`src/rtl/dht11_pkg.sv`:
```
// Shared types and constants for the DHT11 response packer and its helpers.
// Holds the FSM state enum, command/response codes and error detail bytes.
package dht11_pkg;

    typedef enum logic [2:0] {
        ST_IDLE,
        ST_TRIGGER,
        ST_WAIT_DONE,
        ST_CHECK,
        ST_SEND_CODE,
        ST_SEND_DATA
    } state_e;

    typedef enum logic {
        KIND_TEMP,
        KIND_HUM
    } kind_e;

    typedef struct packed {
        logic [7:0] hum_int;
        logic [7:0] hum_frac;
        logic [7:0] temp_int;
        logic [7:0] temp_frac;
        logic [7:0] par;
    } reading_t;

    localparam logic [7:0] CMD_STATUS    = 8'h00;
    localparam logic [7:0] CMD_TEMP      = 8'h01;
    localparam logic [7:0] CMD_HUM       = 8'h02;
    localparam logic [7:0] CMD_CONT_TEMP = 8'h03;
    localparam logic [7:0] CMD_CONT_HUM  = 8'h04;
    localparam logic [7:0] CMD_STOP_CONT = 8'h05;
    localparam logic [7:0] CMD_ERR_COUNT = 8'h06;

    localparam logic [7:0] RSP_OK      = 8'h07;
    localparam logic [7:0] RSP_HUM     = 8'h08;
    localparam logic [7:0] RSP_TEMP    = 8'h09;
    localparam logic [7:0] RSP_STOP    = 8'h0A;
    localparam logic [7:0] RSP_ERRCNT  = 8'h1E;
    localparam logic [7:0] RSP_ERR     = 8'h1F;
    localparam logic [7:0] RSP_INVALID = 8'hFF;

    localparam logic [7:0] ERR_CHECKSUM = 8'h01;
    localparam logic [7:0] ERR_TIMEOUT  = 8'h02;

    function automatic logic [7:0] sat_inc8(input logic [7:0] v);
        return (v == 8'hFF) ? v : v + 8'd1;
    endfunction

endpackage

```
`src/rtl/dht11_response_packer_if.sv`:
```
// Bundle between the packer and its neighbours: UART RX command stream,
// DHT11 reader enable/done/bytes, UART TX byte stream and continuous flag.
// slave: packer side.  master: environment (RX, reader, TX) side.
interface dht11_response_packer_if;

    logic       cmd_valid;
    logic [7:0] cmd_data;
    logic       cmd_ready;

    logic       sensor_enable;
    logic       sensor_done;
    logic [7:0] hum_int;
    logic [7:0] hum_frac;
    logic [7:0] temp_int;
    logic [7:0] temp_frac;
    logic [7:0] par;

    logic       tx_valid;
    logic [7:0] tx_data;
    logic       tx_ready;

    logic       cont_active;

    modport slave (
        input  cmd_valid, cmd_data,
        output cmd_ready,
        output sensor_enable,
        input  sensor_done,
        input  hum_int, hum_frac, temp_int, temp_frac, par,
        output tx_valid, tx_data,
        input  tx_ready,
        output cont_active
    );

    modport master (
        output cmd_valid, cmd_data,
        input  cmd_ready,
        input  sensor_enable,
        output sensor_done,
        output hum_int, hum_frac, temp_int, temp_frac, par,
        input  tx_valid, tx_data,
        output tx_ready,
        input  cont_active
    );

endinterface

```
`src/rtl/dht11_checksum.sv`:
```
// Combinational DHT11 checksum: 8-bit wrapping sum of the four data bytes
// compared to the parity byte.  Ports: four data bytes, par_i in; ok_o out.
module dht11_checksum (
    input  logic [7:0] hum_int_i,
    input  logic [7:0] hum_frac_i,
    input  logic [7:0] temp_int_i,
    input  logic [7:0] temp_frac_i,
    input  logic [7:0] par_i,
    output logic       ok_o
);

    logic [7:0] sum;

    // 8-bit result drops the carries: modulo-256 sum
    assign sum  = hum_int_i + hum_frac_i + temp_int_i + temp_frac_i;
    assign ok_o = (sum == par_i);

endmodule

```
`src/rtl/dht11_response_packer.sv`:
```
// Command-driven DHT11 read sequencer: decodes RX commands, pulses the reader,
// waits for done with timeout, checks parity and sends a 2-byte TX response.
// Ports: clk, rst (async active-low), bus (slave modport of the bundle),
// err_count (only when DHT_ERR_COUNTER_EN is defined; adds command 0x06).
module dht11_response_packer
    import dht11_pkg::*;
#(
    parameter int unsigned TIMEOUT_CYCLES = 2500000,
    parameter int unsigned PERIOD_CYCLES  = 100000000
) (
    input  logic                   clk,
    input  logic                   rst,
    dht11_response_packer_if.slave bus
`ifdef DHT_ERR_COUNTER_EN
    ,
    output logic [7:0]             err_count
`endif
);

    localparam int TW = $clog2(TIMEOUT_CYCLES + 1);
    localparam int PW = $clog2(PERIOD_CYCLES + 1);
    localparam logic [TW-1:0] TMO_LAST = TW'(TIMEOUT_CYCLES - 1);
    localparam logic [PW-1:0] PER_LAST = PW'(PERIOD_CYCLES - 1);

    state_e        state_q, state_d;
    kind_e         kind_q, kind_d;
    kind_e         cont_kind_q, cont_kind_d;
    logic          cont_q, cont_d;
    logic [TW-1:0] tmo_q, tmo_d;
    logic [PW-1:0] per_q, per_d;
    reading_t      rd_q, rd_d;
    logic [7:0]    code_q, code_d;
    logic [7:0]    data_q, data_d;
    logic          sum_ok;
    logic          accept;
`ifdef DHT_ERR_COUNTER_EN
    logic [7:0]    err_q, err_d;
    assign err_count = err_q;
`endif

    assign accept = bus.cmd_valid && (state_q == ST_IDLE);

    dht11_checksum u_checksum (
        .hum_int_i   (rd_q.hum_int),
        .hum_frac_i  (rd_q.hum_frac),
        .temp_int_i  (rd_q.temp_int),
        .temp_frac_i (rd_q.temp_frac),
        .par_i       (rd_q.par),
        .ok_o        (sum_ok)
    );

    always_ff @(posedge clk or negedge rst) begin
        if (!rst) begin
            state_q     <= ST_IDLE;
            kind_q      <= KIND_TEMP;
            cont_kind_q <= KIND_TEMP;
            cont_q      <= 1'b0;
            tmo_q       <= '0;
            per_q       <= '0;
            rd_q        <= '0;
            code_q      <= 8'h00;
            data_q      <= 8'h00;
`ifdef DHT_ERR_COUNTER_EN
            err_q       <= 8'h00;
`endif
        end else begin
            state_q     <= state_d;
            kind_q      <= kind_d;
            cont_kind_q <= cont_kind_d;
            cont_q      <= cont_d;
            tmo_q       <= tmo_d;
            per_q       <= per_d;
            rd_q        <= rd_d;
            code_q      <= code_d;
            data_q      <= data_d;
`ifdef DHT_ERR_COUNTER_EN
            err_q       <= err_d;
`endif
        end
    end

    always_comb begin
        state_d     = state_q;
        kind_d      = kind_q;
        cont_kind_d = cont_kind_q;
        cont_d      = cont_q;
        tmo_d       = tmo_q;
        per_d       = per_q;
        rd_d        = rd_q;
        code_d      = code_q;
        data_d      = data_q;
`ifdef DHT_ERR_COUNTER_EN
        err_d       = err_q;
`endif
        unique case (state_q)
            ST_IDLE: begin
                if (cont_q) per_d = per_q + PW'(1);
                // a command beats a period tick in the same cycle
                if (accept) begin
                    per_d = '0;
                    case (bus.cmd_data)
                        CMD_STATUS: begin
                            code_d  = RSP_OK;
                            data_d  = 8'h00;
                            state_d = ST_SEND_CODE;
                        end
                        CMD_TEMP: begin
                            kind_d  = KIND_TEMP;
                            state_d = ST_TRIGGER;
                        end
                        CMD_HUM: begin
                            kind_d  = KIND_HUM;
                            state_d = ST_TRIGGER;
                        end
                        CMD_CONT_TEMP: begin
                            cont_d      = 1'b1;
                            cont_kind_d = KIND_TEMP;
                            kind_d      = KIND_TEMP;
                            state_d     = ST_TRIGGER;
                        end
                        CMD_CONT_HUM: begin
                            cont_d      = 1'b1;
                            cont_kind_d = KIND_HUM;
                            kind_d      = KIND_HUM;
                            state_d     = ST_TRIGGER;
                        end
                        CMD_STOP_CONT: begin
                            cont_d  = 1'b0;
                            code_d  = RSP_STOP;
                            data_d  = 8'h00;
                            state_d = ST_SEND_CODE;
                        end
`ifdef DHT_ERR_COUNTER_EN
                        CMD_ERR_COUNT: begin
                            code_d  = RSP_ERRCNT;
                            data_d  = err_q;
                            state_d = ST_SEND_CODE;
                        end
`endif
                        default: begin
                            code_d  = RSP_INVALID;
                            data_d  = bus.cmd_data;
                            state_d = ST_SEND_CODE;
                        end
                    endcase
                end else if (cont_q && per_q == PER_LAST) begin
                    per_d   = '0;
                    kind_d  = cont_kind_q;
                    state_d = ST_TRIGGER;
                end
            end
            ST_TRIGGER: begin
                tmo_d   = '0;
                state_d = ST_WAIT_DONE;
            end
            ST_WAIT_DONE: begin
                // done wins over the timeout on the last cycle
                if (bus.sensor_done) begin
                    rd_d    = '{bus.hum_int, bus.hum_frac,
                                bus.temp_int, bus.temp_frac, bus.par};
                    state_d = ST_CHECK;
                end else if (tmo_q == TMO_LAST) begin
                    code_d  = RSP_ERR;
                    data_d  = ERR_TIMEOUT;
                    state_d = ST_SEND_CODE;
`ifdef DHT_ERR_COUNTER_EN
                    err_d   = sat_inc8(err_q);
`endif
                end else begin
                    tmo_d = tmo_q + TW'(1);
                end
            end
            ST_CHECK: begin
                if (sum_ok) begin
                    code_d = (kind_q == KIND_TEMP) ? RSP_TEMP : RSP_HUM;
                    data_d = (kind_q == KIND_TEMP) ? rd_q.temp_int
                                                   : rd_q.hum_int;
`ifdef DHT_ERR_COUNTER_EN
                    err_d  = 8'h00;
`endif
                end else begin
                    code_d = RSP_ERR;
                    data_d = ERR_CHECKSUM;
`ifdef DHT_ERR_COUNTER_EN
                    err_d  = sat_inc8(err_q);
`endif
                end
                state_d = ST_SEND_CODE;
            end
            ST_SEND_CODE: begin
                if (bus.tx_ready) state_d = ST_SEND_DATA;
            end
            ST_SEND_DATA: begin
                if (bus.tx_ready) begin
                    per_d   = '0;
                    state_d = ST_IDLE;
                end
            end
            default: state_d = ST_IDLE;
        endcase
    end

    always_comb begin
        bus.cmd_ready     = 1'b0;
        bus.sensor_enable = 1'b0;
        bus.tx_valid      = 1'b0;
        bus.tx_data       = 8'h00;
        unique case (state_q)
            ST_IDLE:    bus.cmd_ready = 1'b1;
            ST_TRIGGER: bus.sensor_enable = 1'b1;
            ST_SEND_CODE: begin
                bus.tx_valid = 1'b1;
                bus.tx_data  = code_q;
            end
            ST_SEND_DATA: begin
                bus.tx_valid = 1'b1;
                bus.tx_data  = data_q;
            end
            default: ;
        endcase
    end

    assign bus.cont_active = cont_q;

endmodule
```
`src/flat_wrapper.sv`:
```
// flat-port wrapper written by rule: the top's interface ports become plain ports
module dht11_response_packer_flat import dht11_pkg::*;
#(
    parameter int unsigned TIMEOUT_CYCLES = 2500000,
    parameter int unsigned PERIOD_CYCLES  = 100000000
)
  (clk, rst, bus_cmd_valid, bus_cmd_data, bus_cmd_ready, bus_sensor_enable, bus_sensor_done, bus_hum_int, bus_hum_frac, bus_temp_int, bus_temp_frac, bus_par, bus_tx_valid, bus_tx_data, bus_tx_ready, bus_cont_active);
  dht11_response_packer_if bus_i ();
  input  logic clk;
  input  logic rst;
  input wire logic [$bits(bus_i.cmd_valid)-1:0] bus_cmd_valid;
  input wire logic [$bits(bus_i.cmd_data)-1:0] bus_cmd_data;
  output wire logic [$bits(bus_i.cmd_ready)-1:0] bus_cmd_ready;
  output wire logic [$bits(bus_i.sensor_enable)-1:0] bus_sensor_enable;
  input wire logic [$bits(bus_i.sensor_done)-1:0] bus_sensor_done;
  input wire logic [$bits(bus_i.hum_int)-1:0] bus_hum_int;
  input wire logic [$bits(bus_i.hum_frac)-1:0] bus_hum_frac;
  input wire logic [$bits(bus_i.temp_int)-1:0] bus_temp_int;
  input wire logic [$bits(bus_i.temp_frac)-1:0] bus_temp_frac;
  input wire logic [$bits(bus_i.par)-1:0] bus_par;
  output wire logic [$bits(bus_i.tx_valid)-1:0] bus_tx_valid;
  output wire logic [$bits(bus_i.tx_data)-1:0] bus_tx_data;
  input wire logic [$bits(bus_i.tx_ready)-1:0] bus_tx_ready;
  output wire logic [$bits(bus_i.cont_active)-1:0] bus_cont_active;
  assign bus_i.cmd_valid = bus_cmd_valid;
  assign bus_i.cmd_data = bus_cmd_data;
  assign bus_cmd_ready = bus_i.cmd_ready;
  assign bus_sensor_enable = bus_i.sensor_enable;
  assign bus_i.sensor_done = bus_sensor_done;
  assign bus_i.hum_int = bus_hum_int;
  assign bus_i.hum_frac = bus_hum_frac;
  assign bus_i.temp_int = bus_temp_int;
  assign bus_i.temp_frac = bus_temp_frac;
  assign bus_i.par = bus_par;
  assign bus_tx_valid = bus_i.tx_valid;
  assign bus_tx_data = bus_i.tx_data;
  assign bus_i.tx_ready = bus_tx_ready;
  assign bus_cont_active = bus_i.cont_active;
  dht11_response_packer #(.TIMEOUT_CYCLES(TIMEOUT_CYCLES), .PERIOD_CYCLES(PERIOD_CYCLES)) u_core (.clk(clk), .rst(rst), .bus(bus_i));
endmodule
```
`config.mk`:
```
export PLATFORM = asap7
export DESIGN_NAME = dht11_response_packer_flat
export DESIGN_NICKNAME = d
export VERILOG_FILES = /design/src/rtl/dht11_pkg.sv /design/src/rtl/dht11_response_packer_if.sv /design/src/rtl/dht11_checksum.sv /design/src/rtl/dht11_response_packer.sv /design/src/flat_wrapper.sv
export SDC_FILE = /design/constraint.sdc
export NUM_CORES = 1
export LEC_CHECK = 0
export BUFFER_PORTS_ARGS = -buffer_cell BUFx2_ASAP7_75t_R
export CAP_MARGIN = 20
export CELL_PAD_IN_SITES_DETAIL_PLACEMENT = 0
export CELL_PAD_IN_SITES_GLOBAL_PLACEMENT = 1
export CORE_MARGIN = 2
export CORE_UTILIZATION = 53
export CORNER = WC
export CTS_BUF_LIST = BUFx16f_ASAP7_75t_R
export CTS_CLUSTER_DIAMETER = 25
export DETAILED_ROUTE_END_ITERATION = 8
export PLACE_DENSITY_LB_ADDON = 0.1
export SYNTH_ARGS = -nofsm -noshare
export SYNTH_HDL_FRONTEND = slang
export SYNTH_SLANG_ARGS = --single-unit
export TNS_END_PERCENT = 1
```
`constraint.sdc`:
```
# times in ps, capacitances in fF
create_clock -name clk -period 1095 [get_ports clk]
set_input_delay 54.75 -clock clk [delete_from_list [all_inputs] [get_ports clk]]
set_output_delay 54.75 -clock clk [all_outputs]
set_load 1 [all_outputs]
```
==> results.json, run 1 <==
{
  "status": "finished clean",
  "drtAntennaViolNets": 0,
  "die-area_um2": 299.5,
  "max_cap_viol_count": 0,
  "die_x_um": 17.31,
  "seq_area_frac_synth": 0.4403,
  "rows": 48,
  "p_int_uw": 348.7,
  "cts-root-buf": "BUFx16f",
  "n_antenna_cell": 0,
  "crit_fanout": 12,
  "grt_pass1_wl_mm": 2.956,
  "yosys.area.top_type": "DFFASRHQNx1",
  "nFillCells": 936,
  "arrival_ps": 921,
  "slew_violations": 0,
  "grt.total_usage": 0.07487,
  "dr.pass1.iters": 3,
  "grt_start_max_net_pins": 64,
  "core-area_um2": 171.5,
  "max_slew_margin": 0.2507,
  "syn-cell-area_um2": 93.85,
  "finClkSkew_ps": 6.573,
  "drive_gt1_frac": 0.2602,
  "leakage_uw": 1.013,
  "wl_mm": 1.839,
  "cts.sinks": 109,
  "cp.required_ps": 1151,
  "grt-ovfl-total": 0,
  "place_congestion": 0.5604,
  "avgSynthCellArea_um2": 0.1426,
  "hp-class": "in -> reg",
  "die_y_um": 17.31,
  "max_clock_freq_ghz": 1.157,
  "fin_crit_sh": 0.7894,
  "ys_types": 41,
  "wl_per_cell_um": 2.028,
  "min_period_ps": 864.4,
  "power.density_nw_per_um2": 5214,
  "setup_violations": 0,
  "num_vias": 6315,
  "holdBufCountCts": 0,
  "insertion_delay_ps": 70,
  "seqPwrFrac": 0.245,
  "switchingPower_uw": 211.3,
  "path_clk_slew_ps": 21,
  "yosys_most_used_dff": "DFFASRHQNx1",
  "crit_type": "reg -> reg",
  "total_power_uw": 561.0,
  "synth.area.top_cells": "DFFASRHQNx1, AO21x1, AND3x1",
  "comb_power_share": 0.599,
  "dp.cells": 891,
  "ios": 65,
  "final_cell_mix": "DFFASRHQNx1, TIEHIx1, INVx1",
  "cts_buffers": 9,
  "cts_setup_buffers": 0,
  "ctsResizeCount": 0,
  "cts_max_level": 3,
  "tns_ps": 0,
  "port_buffers": 64,
  "ir_drop_uv": 2967,
  "viasPerCell": 6.963,
  "fin_cells": 907,
  "power_frac_clock": 0.156,
  "cp-end-kind": "flop",
  "hold_violations": 0,
  "tritoncts": "done",
  "synth_cells": 658,
  "initial_core_util": 0.5474,
  "fin_nets": 873,
  "synth_top_area_frac": 0.4403,
  "drc": 0,
  "tightest_slew_ps": 239.8,
  "p_sw_frac": 0.3766,
  "dp_hpwl_mm": 1.403,
  "synth_warnings": 1,
  "yosys_register_bits": 109,
  "rsz0062_at_grt": "no",
  "async_flop_share": 1.000,
  "clock_path_buffers": 2,
  "syn2layout_area_growth_pct": 14.65,
  "startpoint_type": "flop",
  "first_global_vias": 5922,
  "drt_iter0_drc": 151
}
-- sequential cells by signal (all words and copies together), names as in the netlist --
register,count
u_core.kind_q,1
u_core.cont_kind_q,1
u_core.tmo_q,22
u_core.state_q,3
u_core.bus.cont_active,1
u_core.per_q,27
u_core.rd_q,40
u_core.data_q,8
u_core.code_q,6
-- cell families (layout without fill, tap and decap cells) --
family	count (synthesis)	count (layout)	synth area share
buffers and inverters	120	165	0.06913
adders and majority gates	16	16	0.03325
and+or+nand+nor	228	228	0.2251
DFF	109	109	0.4403
AOI/OAI and AO/OA	143	143	0.1616
xor gates and xnor gates	41	41	0.07022
other	1	109	0.0004661
-- routing by layer --
| layer | track usage | vias up | wire length (um) |
|---|---|---|---|
| M3 | 0.1567 | 312 | 944 |
| M7 | 0 | - | 0 |
| M4 | 0.02304 | 52 | 149 |
| M1 | - | 2371 | - |
| M5 | 0.02347 | 2 | 63 |
| M6 | 0 | 0 | 0 |
| M2 | 0.1607 | 3578 | 682 |
-- synthesized netlist by cell type (15+ instances only) --
cell	number
NOR2x1	20
OAI21x1	27
AND3x1	57
XOR2x2	18
BUFx2	38
OA211x2	16
AND2x2	23
OA21x2	18
NAND2x1	42
AO21x1	58
INVx1	79
OR2x2	15
DFFASRHQNx1	109
OR3x1	28
XNOR2x2	22
-- worst max-delay path, stage by stage, from the launching register on --
cell and delay (ps):
DFFASRHQNx1 98, INVx1 37, FAx1 61, INVx1 27, FAx1 150, FAx1 83, INVx1 30, MAJx2 47
OA21x2 43, AOI21x1 20, XNOR2x2 54, OR5x1 128, OA211x2 73
-- through the flow --
stage	setup WS, ps	hold WS (ps)	utilization	area [um2]
2_1_floorplan	312.6	26.50	-	98.58
6_report	230.6	15.13	0.6276	107.6
4_1_cts	230.3	12.39	0.6276	107.6
3_5_place_dp	237.8	84.99	0.6036	103.5
3_3_place_gp	255.9	84.32	0.6036	103.5
5_1_grt	192.1	11.39	0.6276	107.6
-- worst paths after layout --
path | slack (ps) | depth (start not counted) | start | to
worst max register to register | 231 | 12 | u_core.rd_q[18]$_DFFE_PN0P_ | u_core.code_q[0]$_DFFE_PN0P_
max in group asynchronous | 849 | 2 | rst | u_core.rd_q[39]$_DFFE_PN0P_
worst min-delay path | 15 | 2 | bus_par[4] | u_core.rd_q[4]$_DFFE_PN0P_
worst min register to register | 85 | 1 | u_core.code_q[3]$_DFFE_PN0P_ | u_core.code_q[3]$_DFFE_PN0P_
min in group asynchronous | 36 | 1 | rst | u_core.tmo_q[13]$_DFFE_PN0P_
worst max-delay path | 231 | 12 | u_core.rd_q[18]$_DFFE_PN0P_ | u_core.code_q[0]$_DFFE_PN0P_
-- area by class of cell --
| type | instances | area (um2) | share of cell area |
|---|---|---|---|
| clock buffer | 9 | 2.887 | 0.02683 |
| clock inverter | 7 | 1.225 | 0.01138 |
| inverter | 79 | 3.455 | 0.03211 |
| multi-input combinational | 428 | 46.00 | 0.4275 |
| sequential | 109 | 41.32 | 0.3840 |
| tap | 96 | 2.799 | 0.02602 |
| tie | 109 | 4.768 | 0.04431 |
| timing repair buffer | 70 | 5.147 | 0.04783 |
-- power groups by stage --
stage | Combinational (uW) | Sequential (uW) | Clock (uW)
4_1_cts | 337 | 138 | 88.4
5_1_grt | 352 | 140 | 91.1
3_5_place_dp | 336 | 139 | 0
2_1_floorplan | 312 | 131 | 0
3_3_place_gp | 332 | 139 | 0
6_report | 336 | 138 | 87.5
No activity file was read; power rests on OpenSTA's default activity.
==> inputs of run 2 (changes only) <==
Settings changed: CORE_UTILIZATION 53 to 44.
Clock period 1095 ps to 770 ps, I/O delays scaled along.
==> run 2 against run 1 <==
Fmax up 14%. Flip-flop and latch count unchanged. Cell area increased by 1.9%. Worst setup slack got worse by 220 ps. Via count grew 1.7%. Cell count grew 4.2%. Register-to-register slack lost 220 ps. Total power increased by 46%. Sequential power is 39% higher. Critical path type unchanged.
==> results.json, run 2 (synthesized netlist as in run 1, its figures left out) <==
{
  "status": "finished clean",
  "n_antenna_cell": 0,
  "p_sw_frac": 0.3695,
  "initial_core_util": 0.4515,
  "path_clk_slew_ps": 18,
  "max_cap_viol_count": 0,
  "rows": 53,
  "ir_drop_uv": 3881,
  "slew_violations": 0,
  "comb_power_share": 0.623,
  "syn2layout_area_growth_pct": 16.81,
  "dp.cells": 911,
  "max_clock_freq_ghz": 1.318,
  "core-area_um2": 207.9,
  "tritoncts": "done",
  "cts_max_level": 3,
  "port_buffers": 64,
  "fin_crit_sh": 0.9854,
  "cp.required_ps": 825,
  "rrSetupSlack_ps": 11,
  "regMostFlops": "u_core.rd_q",
  "grt-ovfl-total": 0,
  "reg_top3": "u_core.rd_q (40), u_core.per_q (27), u_core.tmo_q (22)",
  "ios": 65,
  "place_area_um2": 104.6,
  "seqPwrFrac": 0.235,
  "first_global_vias": 6166,
  "grtUsagem3": 0.1493,
  "register_area_um2": 41.32,
  "hold_path_depth": 2,
  "switchingPower_uw": 302.2,
  "crit_type": "reg -> reg",
  "cp-end-kind": "flop",
  "largest_reg_flops": 40,
  "grt_use_m4": 0.01938,
  "wl_per_cell_um": 1.994,
  "final_cell_mix": "DFFASRHQNx1, TIEHIx1, BUFx2",
  "startpoint_type": "flop",
  "min_period_ps": 758.8,
  "tightest_slew_ps": 238.1,
  "gr-max-usage-layer": "M3",
  "grt_start_max_net_pins": 76,
  "holdCritStartpoint": "bus_cmd_data[0]",
  "grt_pass1_wl_mm": 3.075,
  "finClkSkew_ps": 7.562,
  "arrival_ps": 814,
  "clock_path_buffers": 2,
  "place_congestion": 0.5569,
  "power.density_nw_per_um2": 7460,
  "grtUsagem2": 0.1411,
  "reg2reg_depth": 13,
  "num_vias": 6420,
  "setup_violations": 0,
  "drc": 0,
  "power_frac_clock": 0.142,
  "max_slew_margin": 0.2558,
  "startpoint": "u_core.rd_q[9]$_DFFE_PN0P_",
  "drt_iter0_drc": 173,
  "insertion_delay_ps": 70,
  "fin_cells": 945,
  "rsz0062_at_grt": "yes",
  "p_int_uw": 514.6,
  "dp_hpwl_mm": 1.402,
  "fin_area_um2": 109.6,
  "dr.pass1.iters": 4,
  "cts.sinks": 109,
  "cts_buffers": 9,
  "hold_violations": 0,
  "nFillCells": 1116,
  "fin_nets": 902,
  "drtAntennaViolNets": 0,
  "cts-root-buf": "BUFx16f",
  "total_power_uw": 817.8,
  "crit_fanout": 12,
  "viasPerCell": 6.794,
  "leakage_uw": 1.040,
  "hp-class": "in -> reg",
  "die-area_um2": 346.1,
  "grt.total_usage": 0.06745,
  "drive_gt1_frac": 0.2872,
  "die_y_um": 18.60,
  "die_x_um": 18.60,
  "multiInputGateArea_um2": 46.00,
  "wl_mm": 1.884,
  "timing.rr.start": "u_core.rd_q[9]$_DFFE_PN0P_"
}
[run 2: cell count changes in the layout (fill, tap and decap cells not counted), sizes merged]
cell     previous run  this run
CKINVDC             2         1
BUF                79       108
[run 2: what timing repair did]
| item | in CTS | in global routing |
|---|---|---|
| resized for setup | 0 | 2 |
| endpoints found under the setup margin | 12 | 12 |
| hold buffers | 15 | 0 |
| setup buffers | 4 | 0 |
| hold endpoints to repair | 48 | 0 |
| pin swaps | 3 | 10 |
[run 2: power by group through the flow]
| stage | Sequential [uW] | Combinational [uW] | Clock [uW] |
|---|---|---|---|
| floorplan | 186 | 444 | 0 |
| global placement | 194 | 494 | 0 |
| detailed placement | 194 | 498 | 0 |
| CTS | 192 | 512 | 118 |
| global route | 195 | 537 | 122 |
| finish | 192 | 509 | 116 |
[run 2: stage by stage]
| stage | setup WS [ps] | utilization | TNS (ps) | hold WS [ps] |
|---|---|---|---|---|
| floorplan | 4.684 | - | 0 | 10.25 |
| global placement | -2.519 | 0.5033 | -4.972 | 73.07 |
| detailed placement | -17.86 | 0.5033 | -140.1 | 71.81 |
| CTS | 1.163 | 0.5273 | 0 | 2.595 |
| global route | -25.52 | 0.5274 | -209.5 | 3.050 |
| finish | 11.22 | 0.5274 | 0 | 5.817 |
[run 2: layout make-up]
class	instances	share of cell area
Multi-Input combinational cell	428	0.4196
Sequential cell	109	0.3769
Timing Repair Buffer	99	0.06743
Tie cell	109	0.04349
Inverter	79	0.03179
Tap cell	106	0.02820
Clock buffer	9	0.02633
Clock inverter	6	0.006251
[run 2: layer usage]
metal,vias to the layer above,routed length (um)
M7,-,0
M6,0,0
M5,0,52
M4,51,125
M3,283,1022
M2,3659,683
M1,2427,-
[run 2: path summary, 6_finish.rpt]
path	to
max reg2reg	u_core.code_q[0]$_DFFE_PN0P_
max in group asynchronous	u_core.data_q[6]$_DFFE_PN0P_
min in group asynchronous	u_core.tmo_q[16]$_DFFE_PN0P_
max	u_core.code_q[0]$_DFFE_PN0P_
min	u_core.cont_kind_q$_DFFE_PN0P_
min reg2reg	u_core.code_q[3]$_DFFE_PN0P_
[run 2: critical path: stages (launching register included)]
cell         delay [ps]
DFFASRHQNx1          83
INVx1                31
FAx1                 97
FAx1                100
NAND2x1              37
FAx1                 50
INVx1                29
MAJx2                46
OA21x2               42
AOI21x1              20
XNOR2x2              54
OR5x1                64
BUFx6f               40
OA211x2              51
